[config.mk]
export PLATFORM = asap7
export DESIGN_NAME = hazard_ctl_flat
export DESIGN_NICKNAME = d
export VERILOG_FILES = /design/src/rtl/hazard_ctl_if.sv /design/src/rtl/hazard_ctl.sv /design/src/flat_wrapper.sv
export SDC_FILE = /design/constraint.sdc
export NUM_CORES = 1
export LEC_CHECK = 0
export BUFFER_PORTS_ARGS = -buffer_cell BUFx2_ASAP7_75t_R
export CAP_MARGIN = 20
export CORE_MARGIN = 1
export CORE_UTILIZATION = 60
export CORNER = WC
export DETAILED_ROUTE_END_ITERATION = 10
export PLACE_DENSITY_LB_ADDON = 0.08
export SETUP_SLACK_MARGIN = 50.0
export SLEW_MARGIN = 20
export SYNTH_ARGS = -nofsm -noshare
export SYNTH_HDL_FRONTEND = slang
export SYNTH_SLANG_ARGS = --single-unit
[constraint.sdc]
# times in ps, capacitances in fF
create_clock -name clk -period 1110 [get_ports clk]
set_clock_uncertainty 5 [all_clocks]
set_input_delay 222 -clock clk [delete_from_list [all_inputs] [get_ports clk]]
set_output_delay 222 -clock clk [all_outputs]
set_load 1 [all_outputs]
[src/rtl/hazard_ctl_if.sv]
// Decode-side hazard bus: instruction/pipeline status in, stall/flush/forwarding controls and counters out.
interface hazard_ctl_if #(
  parameter int unsigned CNT_W = 16
);
  logic [31:0]      instr_de;
  logic             valid_de;
  logic             br_taken;
  logic             mem_busy;
  logic             stall_fd;
  logic             stall_exe;
  logic             stall_mem;
  logic             bubble_exe;
  logic             flush_fd;
  logic [1:0]       fwd_a_sel;
  logic [1:0]       fwd_b_sel;
  logic             drain_active;
  logic [CNT_W-1:0] stall_cnt;
  logic [CNT_W-1:0] flush_cnt;

  modport master (
    output instr_de, valid_de, br_taken, mem_busy,
    input  stall_fd, stall_exe, stall_mem, bubble_exe, flush_fd,
           fwd_a_sel, fwd_b_sel, drain_active, stall_cnt, flush_cnt
  );

  modport slave (
    input  instr_de, valid_de, br_taken, mem_busy,
    output stall_fd, stall_exe, stall_mem, bubble_exe, flush_fd,
           fwd_a_sel, fwd_b_sel, drain_active, stall_cnt, flush_cnt
  );
endinterface

[src/rtl/hazard_ctl.sv]
// Hazard scheduler for the rv32 five-stage core: shadow EX/MEM/WB destination tracking,
// load-use stalls, branch flushes, FENCE/SYSTEM draining and operand forwarding selects.
module hazard_ctl #(
  parameter int unsigned CNT_W = 16
) (
  input logic         clk,
  input logic         rst,
  hazard_ctl_if.slave bus
);
  localparam logic [6:0] OP_LUI    = 7'b0110111;
  localparam logic [6:0] OP_AUIPC  = 7'b0010111;
  localparam logic [6:0] OP_JAL    = 7'b1101111;
  localparam logic [6:0] OP_JALR   = 7'b1100111;
  localparam logic [6:0] OP_BRANCH = 7'b1100011;
  localparam logic [6:0] OP_LOAD   = 7'b0000011;
  localparam logic [6:0] OP_STORE  = 7'b0100011;
  localparam logic [6:0] OP_IMM    = 7'b0010011;
  localparam logic [6:0] OP_REG    = 7'b0110011;
  localparam logic [6:0] OP_FENCE  = 7'b0001111;
  localparam logic [6:0] OP_SYSTEM = 7'b1110011;

  typedef struct packed {
    logic       v;
    logic [4:0] rd;
    logic       wr;
    logic       ld;
  } ex_stage_t;

  typedef struct packed {
    logic       v;
    logic [4:0] rd;
    logic       wr;
  } stage_t;

  typedef enum logic {RUN, DRAIN} state_t;

  ex_stage_t        ex_q;
  stage_t           mem_q;
  stage_t           wb_q;
  state_t           state_q;
  logic [1:0]       fwd_a_q;
  logic [1:0]       fwd_b_q;
  logic [CNT_W-1:0] stall_cnt_q;
  logic [CNT_W-1:0] flush_cnt_q;

  logic [6:0] opcode;
  logic [4:0] rs1;
  logic [4:0] rs2;
  logic [4:0] rd;
  logic       wr_c;
  logic       ld_c;
  logic       use1_c;
  logic       use2_c;
  logic       fs_c;
  logic       load_use_c;
  logic       drain_c;
  logic       flush_c;
  logic       bubble_c;
  logic       hazard_stall_c;
  logic [1:0] fwd_a_d;
  logic [1:0] fwd_b_d;
  logic       unused_bits;

  assign opcode = bus.instr_de[6:0];
  assign rd     = bus.instr_de[11:7];
  assign rs1    = bus.instr_de[19:15];
  assign rs2    = bus.instr_de[24:20];

  // Instruction class decode for the decode-stage instruction
  always_comb begin
    wr_c   = 1'b0;
    ld_c   = 1'b0;
    use1_c = 1'b0;
    use2_c = 1'b0;
    fs_c   = 1'b0;
    case (opcode)
      OP_LUI, OP_AUIPC, OP_JAL: wr_c = (rd != 5'd0);
      OP_JALR, OP_IMM: begin
        wr_c   = (rd != 5'd0);
        use1_c = 1'b1;
      end
      OP_LOAD: begin
        wr_c   = (rd != 5'd0);
        ld_c   = 1'b1;
        use1_c = 1'b1;
      end
      OP_REG: begin
        wr_c   = (rd != 5'd0);
        use1_c = 1'b1;
        use2_c = 1'b1;
      end
      OP_BRANCH, OP_STORE: begin
        use1_c = 1'b1;
        use2_c = 1'b1;
      end
      OP_FENCE, OP_SYSTEM: fs_c = 1'b1;
      default: ;
    endcase
  end

  assign load_use_c = bus.valid_de & ex_q.v & ex_q.ld & ex_q.wr &
                      ((use1_c & (rs1 == ex_q.rd)) | (use2_c & (rs2 == ex_q.rd)));
  assign drain_c    = bus.valid_de & fs_c & (ex_q.v | mem_q.v | wb_q.v);

  // mem_busy freezes everything; a flush wins over a stall because the stalled instr is wrong-path
  assign flush_c        = bus.br_taken & ~bus.mem_busy;
  assign hazard_stall_c = ~flush_c & (load_use_c | drain_c);
  assign bubble_c       = ~bus.mem_busy & (flush_c | load_use_c | drain_c);

  // Forward selects for the instruction about to enter EX; current EX moves to MEM, MEM to WB
  always_comb begin
    fwd_a_d = 2'd0;
    fwd_b_d = 2'd0;
    if (!bubble_c && use1_c) begin
      if ((rs1 != 5'd0) && ex_q.v && ex_q.wr && (ex_q.rd == rs1)) fwd_a_d = 2'd1;
      else if (mem_q.v && mem_q.wr && (mem_q.rd == rs1))          fwd_a_d = 2'd2;
    end
    if (!bubble_c && use2_c) begin
      if ((rs2 != 5'd0) && ex_q.v && ex_q.wr && (ex_q.rd == rs2)) fwd_b_d = 2'd1;
      else if (mem_q.v && mem_q.wr && (mem_q.rd == rs2))          fwd_b_d = 2'd2;
    end
  end

  always_ff @(posedge clk or posedge rst) begin
    if (rst) begin
      ex_q        <= '0;
      mem_q       <= '0;
      wb_q        <= '0;
      fwd_a_q     <= 2'd0;
      fwd_b_q     <= 2'd0;
      state_q     <= RUN;
      stall_cnt_q <= '0;
      flush_cnt_q <= '0;
    end else if (!bus.mem_busy) begin
      wb_q  <= mem_q;
      mem_q <= '{v: ex_q.v, rd: ex_q.rd, wr: ex_q.wr};
      if (bubble_c) ex_q <= '0;
      else          ex_q <= '{v: bus.valid_de, rd: rd, wr: wr_c, ld: ld_c};
      fwd_a_q <= fwd_a_d;
      fwd_b_q <= fwd_b_d;
      case (state_q)
        RUN:     if (drain_c && !flush_c) state_q <= DRAIN;
        DRAIN:   if (!drain_c || flush_c) state_q <= RUN;
        default: state_q <= RUN;
      endcase
      if (hazard_stall_c && (stall_cnt_q != '1)) stall_cnt_q <= stall_cnt_q + CNT_W'(1);
      if (flush_c && (flush_cnt_q != '1))        flush_cnt_q <= flush_cnt_q + CNT_W'(1);
    end
  end

  assign bus.flush_fd     = flush_c;
  assign bus.bubble_exe   = bubble_c;
  assign bus.stall_fd     = bus.mem_busy | hazard_stall_c;
  assign bus.stall_exe    = bus.mem_busy;
  assign bus.stall_mem    = bus.mem_busy;
  assign bus.fwd_a_sel    = fwd_a_q;
  assign bus.fwd_b_sel    = fwd_b_q;
  assign bus.drain_active = (state_q == DRAIN);
  assign bus.stall_cnt    = stall_cnt_q;
  assign bus.flush_cnt    = flush_cnt_q;

  // WB destination only matters for occupancy; the regfile is write-first
  assign unused_bits = ^{bus.instr_de[31:25], bus.instr_de[14:12], wb_q.rd, wb_q.wr};
endmodule
[src/flat_wrapper.sv]
// flat-port wrapper written by rule: the top's interface ports become plain ports
module hazard_ctl_flat 
#(
  parameter int unsigned CNT_W = 16
)
  (clk, rst, bus_instr_de, bus_valid_de, bus_br_taken, bus_mem_busy, bus_stall_fd, bus_stall_exe, bus_stall_mem, bus_bubble_exe, bus_flush_fd, bus_fwd_a_sel, bus_fwd_b_sel, bus_drain_active, bus_stall_cnt, bus_flush_cnt);
  hazard_ctl_if #(.CNT_W(CNT_W)) bus_i ();
  input logic clk;
  input logic rst;
  input wire logic [$bits(bus_i.instr_de)-1:0] bus_instr_de;
  input wire logic [$bits(bus_i.valid_de)-1:0] bus_valid_de;
  input wire logic [$bits(bus_i.br_taken)-1:0] bus_br_taken;
  input wire logic [$bits(bus_i.mem_busy)-1:0] bus_mem_busy;
  output wire logic [$bits(bus_i.stall_fd)-1:0] bus_stall_fd;
  output wire logic [$bits(bus_i.stall_exe)-1:0] bus_stall_exe;
  output wire logic [$bits(bus_i.stall_mem)-1:0] bus_stall_mem;
  output wire logic [$bits(bus_i.bubble_exe)-1:0] bus_bubble_exe;
  output wire logic [$bits(bus_i.flush_fd)-1:0] bus_flush_fd;
  output wire logic [$bits(bus_i.fwd_a_sel)-1:0] bus_fwd_a_sel;
  output wire logic [$bits(bus_i.fwd_b_sel)-1:0] bus_fwd_b_sel;
  output wire logic [$bits(bus_i.drain_active)-1:0] bus_drain_active;
  output wire logic [$bits(bus_i.stall_cnt)-1:0] bus_stall_cnt;
  output wire logic [$bits(bus_i.flush_cnt)-1:0] bus_flush_cnt;
  assign bus_i.instr_de = bus_instr_de;
  assign bus_i.valid_de = bus_valid_de;
  assign bus_i.br_taken = bus_br_taken;
  assign bus_i.mem_busy = bus_mem_busy;
  assign bus_stall_fd = bus_i.stall_fd;
  assign bus_stall_exe = bus_i.stall_exe;
  assign bus_stall_mem = bus_i.stall_mem;
  assign bus_bubble_exe = bus_i.bubble_exe;
  assign bus_flush_fd = bus_i.flush_fd;
  assign bus_fwd_a_sel = bus_i.fwd_a_sel;
  assign bus_fwd_b_sel = bus_i.fwd_b_sel;
  assign bus_drain_active = bus_i.drain_active;
  assign bus_stall_cnt = bus_i.stall_cnt;
  assign bus_flush_cnt = bus_i.flush_cnt;
  hazard_ctl #(.CNT_W(CNT_W)) u_core (.clk(clk), .rst(rst), .bus(bus_i));
endmodule
# After elaboration in Yosys (flattened, before gate mapping)
# Index checks and enable logic that the tools add are counted.
dict set report word_totals {
  reg_bits 53
  latchBits 0
  ramBits 0
  mem_bits_ro 0
  input_bits 37
  out_inout_bits 42
  word_cells 97
  n_memories 0
}
dict set report op_classes {
  add_sub_neg 2
  mul 0
  div_mod_pow 0
  n_lt_le_gt_ge 0
  eq_ne 19
  shift 0
  mux 15
  bitwise_logic 21
  reduce_logical 27
}
# op n
set ops {}
lappend ops {{16-bit by 1-bit adder with 16-bit output (second input constant)} 2}
lappend ops {{16-bit inequality test (second input constant)} 2}
lappend ops {{5-bit == test} 6}
lappend ops {{7-bit == test (second input constant)} 4}
lappend ops {{7-bit by 6-bit == test with 1-bit output (second input constant)} 3}
lappend ops {{5-bit nonzero test} 3}
lappend ops {{7-bit by 5-bit == test with 1-bit output (second input constant)} 2}
lappend ops {{1-bit logical AND} 14}
lappend ops {{2-bit 2-to-1 mux} 6}
lappend ops {{1-bit bitwise AND} 11}
lappend ops {{8-bit 2-to-1 mux} 1}
lappend ops {{7-bit by 2-bit == test with 1-bit output (second input constant)} 1}
lappend ops {{7-bit by 4-bit == test with 1-bit output (second input constant)} 1}
lappend ops {{1-bit 2-to-1 mux} 7}
lappend ops {{1-bit bitwise OR} 7}
lappend ops {{7-bit OR reduction} 1}
lappend ops {{6-bit OR reduction} 1}
lappend ops {{2-bit AND reduction} 2}
lappend ops {{1-bit zero test} 3}
lappend ops {{1-bit inverter} 3}
lappend ops {{3-bit OR reduction} 1}
lappend ops {{1-bit case mux with 2 select lines} 1}
lappend ops {{2-bit OR reduction} 1}
lappend ops {{1-bit logical OR} 1}

# Depth between registers and ports, before layout
dict set report logic_depth {
  ltp_word 12
  ltp_mapped 7
  depth_no_buf 6
}

# Worst setup path before layout
# OpenSTA, ideal clock, no wires.
dict set report synth_timing {
  kind {input-to-output}
  startpoint {in bus_instr_de[19]}
  endpoint {out bus_bubble_exe}
  arrival_ps 494.6
  required_ps 883.0
  setup_slack_ps 388.4
  stages 7
  path_buffers 1
  cell_sequence {XOR2x2 -> AND4x1 -> AND4x1 -> OA21x2 -> NOR3x1 -> BUFx2 -> NOR2x1}
}
dict set report synth_between {
  elab_chain_cells 7
}
# item line_no
set synth_lines {}
lappend synth_lines {{from (decl)} flat_wrapper.sv:10} ;# input wire logic [$bits(bus_i.instr_de)-1:0] bus_instr_de;
lappend synth_lines {{5-bit == test} hazard_ctl.sv:102} ;# ((use1_c & (rs1 == ex_q.rd)) | (use2_c & (rs2 == ex_q.rd)));
lappend synth_lines {{1-bit bitwise AND} hazard_ctl.sv:102}
lappend synth_lines {{1-bit bitwise OR} hazard_ctl.sv:102}
lappend synth_lines {{1-bit bitwise AND} hazard_ctl.sv:101} ;# assign load_use_c = bus.valid_de & ex_q.v & ex_q.ld & ex_q.wr &
lappend synth_lines {{1-bit bitwise OR (2 in series)} hazard_ctl.sv:108} ;# assign bubble_c = ~bus.mem_busy & (flush_c | load_use_c | drain_c);
lappend synth_lines {{1-bit bitwise AND} hazard_ctl.sv:108}
lappend synth_lines {{to (decl)} flat_wrapper.sv:17} ;# output wire logic [$bits(bus_i.bubble_exe)-1:0] bus_bubble_exe;
# No other way between the ends.

# Worst setup path after layout
dict set report layout_timing {
  startpoint {in bus_mem_busy}
  endpoint {out bus_flush_fd}
}
dict set report layout_between {
  elab_chain_cells 2
}
# item line_no
set layout_lines {}
lappend layout_lines {{from (decl)} flat_wrapper.sv:13} ;# input wire logic [$bits(bus_i.mem_busy)-1:0] bus_mem_busy;
lappend layout_lines {{1-bit inverter (no line)} --}
lappend layout_lines {{1-bit bitwise AND} hazard_ctl.sv:106} ;# assign flush_c = bus.br_taken & ~bus.mem_busy;
lappend layout_lines {{to (decl)} flat_wrapper.sv:18} ;# output wire logic [$bits(bus_i.flush_fd)-1:0] bus_flush_fd;
# No other way between the ends.

==> results.json <==
{
  "status": "complete, no violations",
  "clock_latency_ps": 87,
  "cts.sinks": 53,
  "globalplace.congestion": 0.521,
  "worstMarginPinSlew_ps": 190,
  "die_y_um": 10.7,
  "holdCritPathClass": "register to register",
  "async_flop_share": 1.00,
  "r2r_slack_ps": 541,
  "grt_use_m4": 0.0285,
  "postLayoutCoreUtil": 0.754,
  "nets": 466,
  "synth_common_cells": "62 x INVx1, 53 x DFFASRHQNx1, 18 x OA21x2, 18 x XOR2x2, 15 x XNOR2x2",
  "routed_wl_um": 786,
  "fill_cells": 410,
  "cts.htree.levels": 2,
  "syn2layout_area_growth_pct": 19.5,
  "numCtsBuffers": 5,
  "setup.worst_path.class": "input pin to primary output",
  "slowest_stage": "INVx1",
  "r2r-end": "u_core.bus.stall_cnt[11]",
  "yosysSeqAreaShare": 0.441,
  "initial_utilization": 0.630,
  "gr-usage-m2": 0.191,
  "crit_buf_inv": 4,
  "layout-drive-gt1-share": 0.372,
  "cts_tree": "built",
  "slew_violations": 0,
  "synth_top_area_frac": 0.441,
  "grt_use_total": 0.0883,
  "vias": 3081,
  "netlist-cell-type-count": 31,
  "setup_tns_ps": 0,
  "via_per_inst": 6.26,
  "leakagePower_nw": 516,
  "grt_max_degree": 35,
  "first_pass_iters": 4,
  "fin_crit_ps": 840,
  "r2r-start": "u_core.bus.stall_cnt[3]",
  "avgSynthCellArea_um2": 0.147,
  "slew_headroom": 0.406,
  "p_per_area_mw_per_mm2": 1940,
  "path_clk_slew_ps": 69,
  "busiest_layer": "M2",
  "cts_setup_buffers": 0,
  "drtAntennaViolNets": 0,
  "grt_pass1_vias": 2963,
  "syn_area_um2": 45.6,
  "dieArea_um2": 115,
  "dpl.hpwl_um": 635,
  "io_buffers": 68,
  "design.core.area_um2": 72.3,
  "max_freq_ghz": 1.19,
  "ff2ff_path_depth": 6,
  "min_path_cells": 1,
  "synth-main-ff-cell": "DFFASRHQNx1",
  "synth_top_area_cell": "DFFASRHQNx1",
  "setup_viol": 0,
  "hold_viol": 0,
  "synth.most_common_cell": "INVx1",
  "drcViolationCount": 0,
  "die_w_um": 10.7,
  "cpLargestDelayFamily": "buffers and inverters",
  "required_ps": 883,
  "ios": 79,
  "rows": 31,
  "synth_area_leaders": "DFFASRHQNx1 44%, XOR2x2 6.3%, INVx1 5.9%",
  "overflow": 0,
  "path_max_fanout": 34,
  "grt_first_pass_wirelength_um": 1310,
  "critPathMaxStageDelay_ps": 118,
  "postCtsResizedCells": 0,
  "syn-instance-count": 311,
  "peakVddDrop_uv": 612,
  "cts_buffer_depth": 2,
  "use_m3": 0.180,
  "path_cells": "BUFx2, INVx1, NAND2x1, INVx1, BUFx2",
  "yosysWarnings": 1,
  "fin_crit_sh": 0.757,
  "cp.arrival_ps": 613,
  "drt_iter0_markers": 92,
  "cts_hold_buf": 0,
  "rsz0062_at_grt": "false",
  "root_buffer": "BUFx2",
  "maxCapViolCount": 0,
  "startpoint_type": "input pin",
  "critPathCaptureType": "primary output",
  "ys_ff_latch": 53,
  "hp-start": "u_core.bus.stall_cnt[14]",
  "worst_hold_slack_ps": 84.1,
  "antenna_cells": 0,
  "hold-path-endpoint": "u_core.bus.stall_cnt[14]",
  "wl_per_cell_um": 1.60
}
layer usage:
layer / routed length [um] / vias up
M1: - / 1192
M2: 280 / 1672
M3: 387 / 172
M4: 74 / 45
M5: 42 / 0
M6: 0 / 0
M7: 0 / -
kinds of logic after synthesis:
kind of cell | Yosys count | share of synthesized area
buf+inv | 72 | 0.0774
xor+xnor | 43 | 0.154
other cells | 1 | 0.000959
simple gates | 89 | 0.190
compound gates | 53 | 0.137
flops | 53 | 0.441
cell type report:
| cell class | count | area (um^2) | area share |
|---|---|---|---|
| multi-input combinational | 185 | 21.9 | 0.402 |
| sequential | 53 | 20.1 | 0.369 |
| timing repair buffer | 69 | 5.03 | 0.0923 |
| inverter | 62 | 2.73 | 0.0500 |
| tie | 53 | 2.32 | 0.0425 |
| tap | 62 | 1.81 | 0.0332 |
| clock buffer | 7 | 0.510 | 0.00936 |
| clock inverter | 1 | 0.0875 | 0.00161 |
power breakdown:
group	switching (mW)	total, mW	internal (mW)
registers	0.00690	0.0511	0.0440
clock network	0.0131	0.0185	0.00539
logic	0.0160	0.0364	0.0200
total	0.0360	0.106	0.0694
metrics by stage:
stage	std cells	power [mW]	cell area [um^2]	worst slack, ps
floorplan	363	0.0781	47.9	388
global route	492	0.110	54.5	242
finish	492	0.106	54.5	270
detailed placement	484	0.0887	53.9	274
global placement	484	0.0880	53.9	277
CTS	492	0.106	54.5	270
sequential cells by signal, summed over array words and instances (netlist names):
signal                   cells
u_core.bus.fwd_a_sel         2
u_core.bus.fwd_b_sel         2
u_core.bus.drain_active      1
u_core.bus.flush_cnt        16
u_core.wb_q                  1
u_core.bus.stall_cnt        16
u_core.ex_q                  8
u_core.mem_q                 7
cell usage in the layout (no fill, tap or decap):
cell / Yosys / layout
OR4x1: 8 / 8
OR2x2: 3 / 3
AO21x1: 4 / 4
OR3x1: 11 / 11
TIEHIx1: 1 / 53
INVx1: 62 / 61
AOI21x1: 1 / 1
INVx4: 0 / 1
AND5x1: 3 / 3
NOR3x1: 3 / 3
XNOR2x2: 15 / 15
NAND2x1: 11 / 11
BUFx2: 8 / 76
AO33x2: 1 / 1
XOR2x2: 18 / 18
AO32x1: 1 / 1
OR5x1: 5 / 5
OA211x2: 11 / 11
OA21x2: 18 / 18
AO31x2: 1 / 1
AND4x1: 11 / 11
AND3x1: 5 / 5
OAI21x1: 3 / 3
NAND3x1: 2 / 2
OA31x2: 1 / 1
DFFASRHQNx1: 53 / 53
AND2x2: 14 / 14
AO22x1: 12 / 12
INVx2: 0 / 1
XNOR2x1: 10 / 10
NOR2x1: 13 / 13
how the worst max path moves through the flow:
stage | slack (ps) | startpoint | cells past startpoint | to
6_report | 270 | bus_mem_busy | 5 | bus_flush_fd
2_1_floorplan | 388 | bus_instr_de[19] | 7 | bus_bubble_exe
4_1_cts | 270 | bus_mem_busy | 5 | bus_flush_fd
3_5_place_dp | 274 | bus_mem_busy | 5 | bus_flush_fd
5_1_grt | 242 | bus_mem_busy | 5 | bus_flush_fd
3_3_place_gp | 277 | bus_mem_busy | 5 | bus_flush_fd
Power figures use the tool's default switching activity.
